**src/rtl/decode_pkg.sv**
```systemverilog
// Shared encodings for the RV32I decode stage: opcodes, ALU ops, trap causes
// and the ID/EX control bundle.
package decode_pkg;

    localparam logic [6:0] OPC_LUI      = 7'b0110111;
    localparam logic [6:0] OPC_AUIPC    = 7'b0010111;
    localparam logic [6:0] OPC_JAL      = 7'b1101111;
    localparam logic [6:0] OPC_JALR     = 7'b1100111;
    localparam logic [6:0] OPC_BRANCH   = 7'b1100011;
    localparam logic [6:0] OPC_LOAD     = 7'b0000011;
    localparam logic [6:0] OPC_STORE    = 7'b0100011;
    localparam logic [6:0] OPC_OP_IMM   = 7'b0010011;
    localparam logic [6:0] OPC_OP       = 7'b0110011;
    localparam logic [6:0] OPC_MISC_MEM = 7'b0001111;
    localparam logic [6:0] OPC_SYSTEM   = 7'b1110011;

    localparam logic [2:0] ALU_ADD  = 3'd0;
    localparam logic [2:0] ALU_SLL  = 3'd1;
    localparam logic [2:0] ALU_SLT  = 3'd2;
    localparam logic [2:0] ALU_SLTU = 3'd3;
    localparam logic [2:0] ALU_XOR  = 3'd4;
    localparam logic [2:0] ALU_SR   = 3'd5;
    localparam logic [2:0] ALU_OR   = 3'd6;
    localparam logic [2:0] ALU_AND  = 3'd7;

    localparam logic [3:0] CAUSE_ILLEGAL    = 4'd2;
    localparam logic [3:0] CAUSE_BREAKPOINT = 4'd3;
    localparam logic [3:0] CAUSE_ECALL_M    = 4'd11;

    localparam logic [31:0] INSN_ECALL  = 32'h0000_0073;
    localparam logic [31:0] INSN_EBREAK = 32'h0010_0073;

    typedef struct packed {
        logic       rs1_en;
        logic [4:0] rs1_sel;
        logic       rs2_en;
        logic [4:0] rs2_sel;
        logic [4:0] rd_sel;
        logic [2:0] alu_funct3;
        logic       alu_alt;
        logic       alu_src_imm;
        logic       alu_src_pc;
        logic       is_load;
        logic       is_store;
        logic       is_branch;
        logic       is_jal;
        logic       is_jalr;
        logic [2:0] mem_funct3;
        logic       exception;
        logic [3:0] exception_cause;
    } idex_ctrl_t;

    // LB, LH, LW, LBU, LHU
    function automatic logic load_f3_ok(input logic [2:0] f3);
        return (f3 == 3'd0) || (f3 == 3'd1) || (f3 == 3'd2) || (f3 == 3'd4) || (f3 == 3'd5);
    endfunction

endpackage

```
**src/rtl/decode_imm_gen.sv**
```systemverilog
// Immediate extraction: picks the I/S/B/U/J layout from the opcode and sign-extends.
module decode_imm_gen
    import decode_pkg::*;
(
    input  logic [31:0] instruction,
    output logic [31:0] imm
);

    logic [31:0] i;
    assign i = instruction;

    always_comb begin
        imm = '0;
        case (i[6:0])
            OPC_LUI, OPC_AUIPC: imm = {i[31:12], 12'b0};
            OPC_JAL:            imm = {{12{i[31]}}, i[19:12], i[20], i[30:21], 1'b0};
            OPC_BRANCH:         imm = {{20{i[31]}}, i[7], i[30:25], i[11:8], 1'b0};
            OPC_STORE:          imm = {{21{i[31]}}, i[30:25], i[11:7]};
            OPC_OP:             imm = '0;
            default:            imm = {{21{i[31]}}, i[30:20]};
        endcase
    end

endmodule

```
**src/rtl/decode_stage.sv**
```systemverilog
// RV32I instruction decode: register-file read drive, load-use interlock,
// and the registered ID/EX control bundle.
module decode_stage
    import decode_pkg::*;
#(
    parameter logic [31:0] RESET_PC = 32'h0000_0000
) (
    input  logic        clk,
    input  logic        reset,
    input  logic        valid_in,
    input  logic [31:0] instruction_in,
    input  logic [31:0] pc_in,
    input  logic        stall_in,
    input  logic        invalidate,
    input  logic        ex_load_valid,
    input  logic [4:0]  ex_load_rd,
    output logic        stall_out,
    output logic        rs1_enable,
    output logic        rs2_enable,
    output logic [4:0]  rs1_sel,
    output logic [4:0]  rs2_sel,
    output logic        valid_out,
    output logic [31:0] pc_out,
    output logic [31:0] imm_out,
    output logic [4:0]  rd_sel_out,
    output logic [2:0]  alu_funct3,
    output logic        alu_alt,
    output logic        alu_src_imm,
    output logic        alu_src_pc,
    output logic        is_load,
    output logic        is_store,
    output logic        is_branch,
    output logic        is_jal,
    output logic        is_jalr,
    output logic [2:0]  mem_funct3,
    output logic        exception_out,
    output logic [3:0]  exception_cause
);

    idex_ctrl_t  dec, ctrl_q;
    logic        vld_q;
    logic [31:0] pc_q, imm_q, imm;
    logic        use_rs1, use_rs2, has_rd, illegal;
    logic        rs1_hz, rs2_hz, hz;
    logic [6:0]  opcode, f7;
    logic [2:0]  f3;

    assign opcode = instruction_in[6:0];
    assign f3     = instruction_in[14:12];
    assign f7     = instruction_in[31:25];

    decode_imm_gen u_imm_gen (
        .instruction (instruction_in),
        .imm         (imm)
    );

    always_comb begin
        dec         = '0;
        use_rs1     = 1'b0;
        use_rs2     = 1'b0;
        has_rd      = 1'b0;
        illegal     = 1'b0;
        dec.rs1_sel = instruction_in[19:15];
        dec.rs2_sel = instruction_in[24:20];
        if (instruction_in[1:0] != 2'b11) begin
            illegal = 1'b1;
        end else begin
            case (opcode)
                OPC_LUI: begin
                    has_rd          = 1'b1;
                    dec.alu_src_imm = 1'b1;
                end
                OPC_AUIPC: begin
                    has_rd          = 1'b1;
                    dec.alu_src_imm = 1'b1;
                    dec.alu_src_pc  = 1'b1;
                end
                OPC_JAL: begin
                    has_rd          = 1'b1;
                    dec.is_jal      = 1'b1;
                    dec.alu_src_imm = 1'b1;
                    dec.alu_src_pc  = 1'b1;
                end
                OPC_JALR: begin
                    illegal         = (f3 != 3'd0);
                    has_rd          = 1'b1;
                    use_rs1         = 1'b1;
                    dec.is_jalr     = 1'b1;
                    dec.alu_src_imm = 1'b1;
                end
                OPC_BRANCH: begin
                    // Branch condition travels in alu_funct3; execute interprets it under is_branch.
                    illegal        = (f3[2:1] == 2'b01);
                    use_rs1        = 1'b1;
                    use_rs2        = 1'b1;
                    dec.is_branch  = 1'b1;
                    dec.alu_funct3 = f3;
                end
                OPC_LOAD: begin
                    illegal         = !load_f3_ok(f3);
                    has_rd          = 1'b1;
                    use_rs1         = 1'b1;
                    dec.is_load     = 1'b1;
                    dec.mem_funct3  = f3;
                    dec.alu_src_imm = 1'b1;
                end
                OPC_STORE: begin
                    illegal         = (f3 > 3'd2);
                    use_rs1         = 1'b1;
                    use_rs2         = 1'b1;
                    dec.is_store    = 1'b1;
                    dec.mem_funct3  = f3;
                    dec.alu_src_imm = 1'b1;
                end
                OPC_OP_IMM: begin
                    illegal = ((f3 == ALU_SLL) && (f7 != 7'd0)) ||
                              ((f3 == ALU_SR) && ((f7 & 7'b1011111) != 7'd0));
                    has_rd          = 1'b1;
                    use_rs1         = 1'b1;
                    dec.alu_funct3  = f3;
                    dec.alu_alt     = (f3 == ALU_SR) && instruction_in[30];
                    dec.alu_src_imm = 1'b1;
                end
                OPC_OP: begin
                    illegal = ((f7 & 7'b1011111) != 7'd0) ||
                              (f7[5] && (f3 != ALU_ADD) && (f3 != ALU_SR));
                    has_rd         = 1'b1;
                    use_rs1        = 1'b1;
                    use_rs2        = 1'b1;
                    dec.alu_funct3 = f3;
                    dec.alu_alt    = instruction_in[30];
                end
                OPC_MISC_MEM: illegal = (f3 != 3'd0);
                OPC_SYSTEM: begin
                    if (instruction_in == INSN_ECALL) begin
                        dec.exception       = 1'b1;
                        dec.exception_cause = CAUSE_ECALL_M;
                    end else if (instruction_in == INSN_EBREAK) begin
                        dec.exception       = 1'b1;
                        dec.exception_cause = CAUSE_BREAKPOINT;
                    end else begin
                        illegal = 1'b1;
                    end
                end
                default: illegal = 1'b1;
            endcase
        end
        if (illegal) begin
            dec.exception       = 1'b1;
            dec.exception_cause = CAUSE_ILLEGAL;
        end
        if (dec.exception) begin
            {dec.is_load, dec.is_store, dec.is_branch, dec.is_jal, dec.is_jalr} = '0;
        end else if (has_rd) begin
            dec.rd_sel = instruction_in[11:7];
        end
        dec.rs1_en = valid_in && use_rs1;
        dec.rs2_en = valid_in && use_rs2;
    end

    // Loads already in writeback are covered by the register file's write-through.
    always_comb begin
        rs1_hz = dec.rs1_en && (dec.rs1_sel != 5'd0) &&
                 ((vld_q && ctrl_q.is_load && (ctrl_q.rd_sel == dec.rs1_sel)) ||
                  (ex_load_valid && (ex_load_rd == dec.rs1_sel)));
        rs2_hz = dec.rs2_en && (dec.rs2_sel != 5'd0) &&
                 ((vld_q && ctrl_q.is_load && (ctrl_q.rd_sel == dec.rs2_sel)) ||
                  (ex_load_valid && (ex_load_rd == dec.rs2_sel)));
        hz     = rs1_hz || rs2_hz;
    end

    assign stall_out = !invalidate && (stall_in || hz);

    // While stalled, re-read the held operands so writeback results get picked up.
    assign rs1_enable = stall_in ? (vld_q && ctrl_q.rs1_en) : dec.rs1_en;
    assign rs2_enable = stall_in ? (vld_q && ctrl_q.rs2_en) : dec.rs2_en;
    assign rs1_sel    = stall_in ? ctrl_q.rs1_sel : dec.rs1_sel;
    assign rs2_sel    = stall_in ? ctrl_q.rs2_sel : dec.rs2_sel;

    always_ff @(posedge clk) begin
        if (reset) begin
            vld_q  <= 1'b0;
            pc_q   <= RESET_PC;
            imm_q  <= '0;
            ctrl_q <= '0;
        end else if (invalidate) begin
            vld_q <= 1'b0;
        end else if (stall_in) begin
            vld_q <= vld_q;
        end else if (hz) begin
            vld_q <= 1'b0;
        end else begin
            vld_q  <= valid_in;
            pc_q   <= pc_in;
            imm_q  <= imm;
            ctrl_q <= valid_in ? dec : '0;
        end
    end

    assign valid_out       = vld_q;
    assign pc_out          = pc_q;
    assign imm_out         = imm_q;
    assign rd_sel_out      = ctrl_q.rd_sel;
    assign alu_funct3      = ctrl_q.alu_funct3;
    assign alu_alt         = ctrl_q.alu_alt;
    assign alu_src_imm     = ctrl_q.alu_src_imm;
    assign alu_src_pc      = ctrl_q.alu_src_pc;
    assign is_load         = ctrl_q.is_load;
    assign is_store        = ctrl_q.is_store;
    assign is_branch       = ctrl_q.is_branch;
    assign is_jal          = ctrl_q.is_jal;
    assign is_jalr         = ctrl_q.is_jalr;
    assign mem_funct3      = ctrl_q.mem_funct3;
    assign exception_out   = ctrl_q.exception;
    assign exception_cause = ctrl_q.exception_cause;

endmodule

```
**config.mk**
```make
export PLATFORM = ihp-sg13g2
export DESIGN_NAME = decode_stage
export DESIGN_NICKNAME = d
export VERILOG_FILES = /design/src/rtl/decode_pkg.sv /design/src/rtl/decode_imm_gen.sv /design/src/rtl/decode_stage.sv
export SDC_FILE = /design/constraint.sdc
export NUM_CORES = 1
export LEC_CHECK = 0
export BUFFER_PORTS_ARGS = -buffer_cell sg13g2_buf_2
export CORE_ASPECT_RATIO = 0.6
export CORE_MARGIN = 20
export CORE_UTILIZATION = 35
export CTS_BUF_LIST = sg13g2_buf_4
export CTS_CLUSTER_SIZE = 6
export DETAILED_ROUTE_END_ITERATION = 8
export GPL_TIMING_DRIVEN = 0
export PLACE_DENSITY_LB_ADDON = 0.05
export SYNTH_ARGS = -nofsm -noshare
export SYNTH_HDL_FRONTEND = slang
export SYNTH_HIERARCHICAL = 1
export SYNTH_SLANG_ARGS = --single-unit
```
**constraint.sdc**
```tcl
create_clock -name clk -period 1.8 [get_ports clk]
set_input_delay 0.18 -clock clk [delete_from_list [all_inputs] [get_ports clk]]
set_output_delay 0.18 -clock clk [all_outputs]
set_load 0.03 [all_outputs]
```
Yosys cells after proc, flatten, opt, wreduce, memory -nomap -nowiden
Cells that the tools add are included.
Widths: inputs -> output; s select.
{ "op_classes": {"n_lt_le_gt_ge": 1, "n_eq_ne": 24, "n_mux": 35, "n_bitwise": 3, "n_reduce_logical": 49} }
{ "op_table": {"columns": ["op", "n"], "rows": [
  ["$pmux 32 s5", 1],
  ["$mux 5", 9],
  ["$mux 36", 1],
  ["$eq 32x21->1 const B", 1],
  ["$eq 32x7->1 const B", 1],
  ["$eq 7x7->1 const B", 4],
  ["$eq 7x6->1 const B", 3],
  ["$eq 5x5->1", 4],
  ["$logic_and 1x1->1", 19],
  ["$mux 1", 19],
  ["$mux 19", 1],
  ["$eq 7x5->1 const B", 2],
  ["$reduce_bool 7->1", 2],
  ["$reduce_or 7->1", 2],
  ["$logic_or 1x1->1", 10],
  ["$reduce_bool 5->1", 2],
  ["$reduce_or 2->1", 5],
  ["$reduce_or 3->1", 3],
  ["$pmux 1 s8", 1],
  ["$eq 7x2->1 const B", 1],
  ["$eq 7x4->1 const B", 1],
  ["$eq 3x3->1 const B", 2],
  ["$mux 3", 2],
  ["$reduce_or 6->1", 1],
  ["12 further kinds", 15]
]} }
{ "word_totals": {"reg_bits": 101, "in_bits": 75, "output_inout_bits": 102, "elab_cells": 132} }

Logic depth before layout (Yosys ltp)
{ "logic_depth": {"ltp_word": 11, "ltp_mapped": 12, "ltp_nobuf": 7} }

Cells and area by module
Netlist, hierarchy kept.
{ "modules_own_cells": {"columns": ["mod", "n_inst", "cells_each", "area_per_inst_um2", "seq_area_each_um2"], "rows": [
  ["decode_stage", 1, 596, 9576.3, 4849.9],
  ["decode_imm_gen", 1, 90, 889.0, 0.0]
]} }

Worst setup path after synthesis
Ideal clock, no wire load.
{ "synth_timing": {"path_type": "input to register", "startpoint": "in instruction_in[2]", "endpoint": "reg imm_q[22], in the netlist imm_out[22]", "setup_ns": 0.127, "arrival_time_ns": 1.264, "required_ns": 1.673, "slack_ns": 0.409, "cell_stages": 11, "path_buffers": 4, "cell_sequence": "buf_4 > or2_1 > or4_1 > or2_1 > o21ai_1 > or2_1 > buf_8 > buf_16 > buf_8 > nand2_2 > a21oi_2"} }
{ "synth_via": {"elab_chain_len": 10, "word_cells_on_any_way": 26, "classes_between": "9 x eq/ne; 5 x mux; 1 x bitwise; 11 x reduce/logical"} }
{ "synth_lines": {"columns": ["item", "line_no", "rtl"], "rows": [
  ["from (decl)", "decode_stage.sv:11", "input logic [31:0] instruction_in,"],
  ["$eq 7x5->1 (tied with other cells)", "decode_stage.sv:68", "case (opcode)"],
  ["$reduce_or 6->1 (no source line) or $reduce_or 3->1 (tied branches)", null, null],
  ["$mux 1", "decode_stage.sv:68", null],
  ["$mux 1", "decode_stage.sv:65", "if (instruction_in[1:0] != 2'b11) begin"],
  ["$logic_and 1x1->1, on equally long branches", "decode_stage.sv:157, decode_stage.sv:158", null],
  ["$logic_and 1x1->1, on equally long branches (2 in series)", "decode_stage.sv:163, decode_stage.sv:166", null],
  ["$logic_or 1x1->1", "decode_stage.sv:169", "hz = rs1_hz || rs2_hz;"],
  ["$not 1->1 (no source line)", null, null],
  ["$reduce_and 3->1 (no source line)", null, null],
  ["to (signal assigned)", "decode_stage.sv:195", "imm_q <= imm;"],
  ["to (decl)", "decode_stage.sv:42", "logic [31:0] pc_q, imm_q, imm;"]
]} }
Several ways; a longest one is shown, not always the timed one.
A chain may end at the register's enable or synchronous reset.

Final worst setup path
{ "layout_timing": {"startpoint": "reg ctrl_q (netlist bit rd_sel_out[3])", "endpoint": "reg ctrl_q (netlist bit exception_cause[3])"} }
{ "layout_via": {"elab_chain_len": 7, "word_cells_on_any_way": 11, "classes_between": "2 x eq/ne; 1 x bitwise; 8 x reduce/logical"} }
{ "layout_lines": {"columns": ["item", "line_no", "rtl"], "rows": [
  ["from (decl)", "decode_stage.sv:40", "idex_ctrl_t dec, ctrl_q;"],
  ["from (signal assigned)", "decode_stage.sv:196", "ctrl_q <= valid_in ? dec : '0;"],
  ["$eq 5x5->1, on equally long branches", "decode_stage.sv:164, decode_stage.sv:167", null],
  ["$logic_and 1x1->1, on equally long branches", "decode_stage.sv:164, decode_stage.sv:167", null],
  ["$logic_or 1x1->1, on equally long branches", "decode_stage.sv:164, decode_stage.sv:167", null],
  ["$logic_and 1x1->1, on equally long branches", "decode_stage.sv:163, decode_stage.sv:166", null],
  ["$logic_or 1x1->1 *", "decode_stage.sv:169", null],
  ["$not 1->1 (no source line) *", null, null],
  ["$reduce_and 3->1 (no source line) *", null, null]
]} }
Mark *: on every way between the ends. The rest lies on a longest branch, timed or not.

==> out/qor.json <==
{
  "ys_seq_elements": {"value": 99},
  "worst_skew_pair.late_latency": {"value": 0.31, "unit": "ns"},
  "cp.required": {"value": 1.97, "unit": "ns"},
  "synth_mux_area_frac": {"value": 0.0173},
  "max_fanout_violation_count": {"value": 1},
  "cellLeakagePower": {"value": 983, "unit": "nW"},
  "setup_repair_after_global_routing_missed_its_margin": {"value": "no"},
  "ctsRootBufferMaster": {"value": "sg13g2_buf_4"},
  "setup.worst_path.class": {"value": "flop to flop"},
  "clock_skew": {"value": 0.0187, "unit": "ns"},
  "synth_compound_area_frac": {"value": 0.138},
  "grt_first_pass_wirelength": {"value": 44200, "unit": "microns"},
  "area_growth": {"value": 29.6, "unit": "%"},
  "synthDistinctLibCells": {"value": 37},
  "post-layout-total-power": {"value": 4.62, "unit": "mW"},
  "syn-cell-area": {"value": 10500, "unit": "sq um"},
  "globalRoute.totalOverflow": {"value": 0},
  "tritoncts_clock_tree": {"value": "done"},
  "numPlacedInstances": {"value": 1004},
  "first_global_vias": {"value": 5994},
  "crit_fanout": {"value": 8},
  "grt_antenna_before_repair": {"value": 0},
  "combinational_family_with_the_most_area_after_synthesis": {"value": "simple AND/OR/NAND/NOR gates"},
  "finalWeightedCongestion": {"value": 0.518},
  "synth_top_area_cell": {"value": "sg13g2_dfrbpq_1"},
  "failing_checks": {"value": "fanout limit"},
  "synth_area_leaders": {"value": "sg13g2_dfrbpq_1 46%, sg13g2_nand2_1 10%, sg13g2_a21oi_1 6.3%"},
  "drtPass1Iterations": {"value": 4},
  "clock_period_minus_worst_slack": {"value": 1.70, "unit": "ns"},
  "crit_path_start_kind": {"value": "flop"},
  "vdd.ir_drop.worst": {"value": 10.2, "unit": "mV"},
  "cp_common_cell": {"value": "sg13g2_buf_4"},
  "placement_rows": {"value": 34},
  "post_drt_via_cell_ratio": {"value": 5.29},
  "drc": {"value": 0},
  "tightestPinTransition": {"value": 0.391, "unit": "ns"},
  "finalMaxSlewViolations": {"value": 0},
  "cap_violations": {"value": 0},
  "fin_tns_setup": {"value": 0, "unit": "ns"},
  "layout_worst_path_cycle_share": {"value": 0.942},
  "wirelength": {"value": 30300, "unit": "microns"},
  "crit_path_max_incr_delay": {"value": 0.25, "unit": "ns"},
  "clock_group_share_of_total_power": {"value": 0.202},
  "data_arrival_time_of_the_critical_path": {"value": 1.87, "unit": "ns"},
  "p_comb_frac": {"value": 0.134},
  "multi_input_logic_area": {"value": 4720, "unit": "sq um"},
  "grt_use_total": {"value": 0.0868},
  "worst_setup_path_end_kind": {"value": "flop"},
  "routedLengthmetal2": {"value": 14700, "unit": "microns"},
  "detailedRoute.firstIterationViolations": {"value": 198},
  "routed_wire_length_per_instance": {"value": 29.1, "unit": "microns"},
  "vias": {"value": 5510},
  "post-synth-top-area-fraction": {"value": 0.463},
  "dr_wl_metal4": {"value": 421, "unit": "microns"},
  "core-area": {"value": 28600, "unit": "sq um"},
  "setup_violations": {"value": 0},
  "synth_most_common_cell": {"value": "sg13g2_nand2_1"},
  "cts-buffers-inserted": {"value": 17},
  "final-instance-count-excl-fill": {"value": 1041},
  "finish.net_count": {"value": 1105},
  "critical_path.n_buffers_inverters": {"value": 5},
  "clkSlewWorstSetupHoldPaths": {"value": 0.07, "unit": "ns"},
  "cts_htree_levels": {"value": 4},
  "critical-path-top-delay-family": {"value": "buffers and inverters"},
  "final_hold_violation_count": {"value": 0},
  "initial_core_util": {"value": 0.366},
  "run_status": {"value": "finished with violations"},
  "floorplan.tapcells": {"value": 0},
  "io_buf_count": {"value": 172},
  "slew_headroom": {"value": 0.844},
  "utilization": {"value": 0.474},
  "regArea": {"value": 4860, "unit": "sq um"},
  "swShare": {"value": 0.208},
  "num-fill-cells": {"value": 1831},
  "ys.flop_type": {"value": "sg13g2_dfrbpq_1"},
  "hold_class": {"value": "input port to flop"},
  "design.die.area": {"value": 45800, "unit": "sq um"},
  "sink_count_of_the_clock_tree": {"value": 99},
  "whs": {"value": 0.0411, "unit": "ns"},
  "crit_path_cell_trace": {"value": "xor2_1 > nor4_2 > a22oi_1 > o21ai_1 > buf_2 > nor2_2 > buf_4 > buf_4 > buf_4 > buf_4 > nand3b_1 > o21ai_1"},
  "die_w": {"value": 263, "unit": "microns"},
  "metal3RoutedLength": {"value": 15200, "unit": "microns"},
  "num_io_pins": {"value": 177},
  "post_synth_xor_area_fraction": {"value": 0.0277},
  "dpl_hpwl": {"value": 25300, "unit": "microns"},
  "cts.path.max_buffers": {"value": 2},
  "post_synth_most_frequent_cells": {"value": "148 x sg13g2_nand2_1, 99 x sg13g2_dfrbpq_1, 73 x sg13g2_a21oi_1"},
  "yosysSeqAreaShare": {"value": 0.463},
  "pwr_density_cell": {"value": 341, "unit": "nW/um^2"},
  "drive_gt1_frac": {"value": 0.255},
  "fp.dieH": {"value": 174, "unit": "microns"},
  "ys_warn_count": {"value": 4},
  "post_synth_and_or_nand_nor_area_fraction": {"value": 0.265},
  "diodes": {"value": 0},
  "clock.fmax": {"value": 590, "unit": "MHz"},
  "synth.avg_cell_area": {"value": 15.3, "unit": "sq um"},
  "detail-route-antenna-nets": {"value": 0},
  "critical_path.slowest_cell": {"value": "sg13g2_dfrbpq_2"},
  "intPower": {"value": 3.66, "unit": "mW"},
  "sequentialPowerShare": {"value": 0.664},
  "switching_power": {"value": 962, "unit": "uW"},
  "grt_max_degree": {"value": 17},
  "syn-instance-count": {"value": 686}
}
timing repair:
action | CTS | global route
hold buffers | 0 | 1
setup buffers | 0 | 6
endpoints found under the hold margin | 0 | 1
gates resized for setup | 19 | 7
pin swaps | 3 | 6
gates cloned | 0 | 0
endpoints found under the setup margin | 66 | 55
through the flow:
stage	setup slack, ns	instance area (sq um)
global placement	0.0849	12700
CTS	0.00613	13500
finish	0.104	13600
floorplan	0.409	11200
detailed placement	-0.731	13100
global route	0.0105	13600
layout by cell type (no fill, tap or decap), drive strengths merged:
cell,synthesis,layout
buf,67,310
mux2,10,10
nor4,11,11
and2,12,12
a22oi,6,6
nand3,33,33
nor3,10,10
inv,23,36
or4,14,14
nand2,159,159
dfrbpq,99,99
or2,5,5
and3,4,4
tielo,1,1
xnor2,2,2
o21ai,39,39
tiehi,1,99
a21o,15,15
nor2,26,26
dlygate4sd3,0,1
a21oi,83,83
a221oi,2,2
nand2b,23,23
nand3b,7,7
nand4,6,6
xor2,18,18
nor2b,10,10
state kept, by name (all words and copies together), names as in the netlist, 3 cells and up:
name,flops
alu_funct3,3
ctrl_q,12
exception_cause,3
imm_out,32
mem_funct3,3
pc_out,32
rd_sel_out,5
worst reg2reg max path: stages (launching register included):
cell,delay (ns)
sg13g2_dfrbpq_2,0.25
sg13g2_xor2_1,0.14
sg13g2_nor4_2,0.06
sg13g2_a22oi_1,0.10
sg13g2_o21ai_1,0.10
sg13g2_buf_2,0.09
sg13g2_nor2_2,0.08
sg13g2_buf_4,0.11
sg13g2_buf_4,0.12
sg13g2_buf_4,0.12
sg13g2_buf_4,0.13
sg13g2_nand3b_1,0.17
sg13g2_o21ai_1,0.08
kinds of logic (layout without fill, tap and decap cells):
logic type | count (synthesis) | after routing
AO/OA/AOI/OAI | 145 | 145
XOR/XNOR | 20 | 20
buffers and inverters | 90 | 347
flip-flops | 99 | 99
multiplexers | 10 | 10
other | 2 | 100
AND/OR/NAND/NOR | 320 | 320
routing by layer:
| layer | track usage | share of wire | up-vias |
|---|---|---|---|
| Metal1 | - | - | 2967 |
| Metal2 | 0.188 | 0.48 | 2486 |
| Metal3 | 0.161 | 0.50 | 55 |
| Metal4 | 0 | 0.014 | 2 |
| Metal5 | 0 | 0.00020 | - |
power by group through the flow:
stage | Combinational [mW] | Clock (mW) | Sequential, mW
after floorplan | 0.292 | 0 | 3.17
after global placement | 0.584 | 0 | 3.11
after detailed placement | 0.609 | 0 | 3.12
after CTS | 0.616 | 0.971 | 3.06
after global routing | 0.679 | 1.05 | 3.07
final | 0.620 | 0.933 | 3.07
final timing paths:
path,startpoint,slack [ns],end,depth (start not counted)
worst max register to register,rd_sel_out[3],0.10,exception_cause[3],12
worst min register to register,ctrl_q[26],0.30,ctrl_q[26],2
worst max-delay path,rd_sel_out[3],0.10,exception_cause[3],12
worst min-delay path,pc_in[31],0.04,pc_out[31],3
cell type report:
type	instances	share of cell area
multi-input combinational	495	0.348
tie	100	0.0535
clock buffer	17	0.0182
clock inverter	13	0.00522
buffer	67	0.0581
inverter	23	0.00936
sequential	99	0.358
timing repair buffer	227	0.150
(Power assumes the default switching activity.)
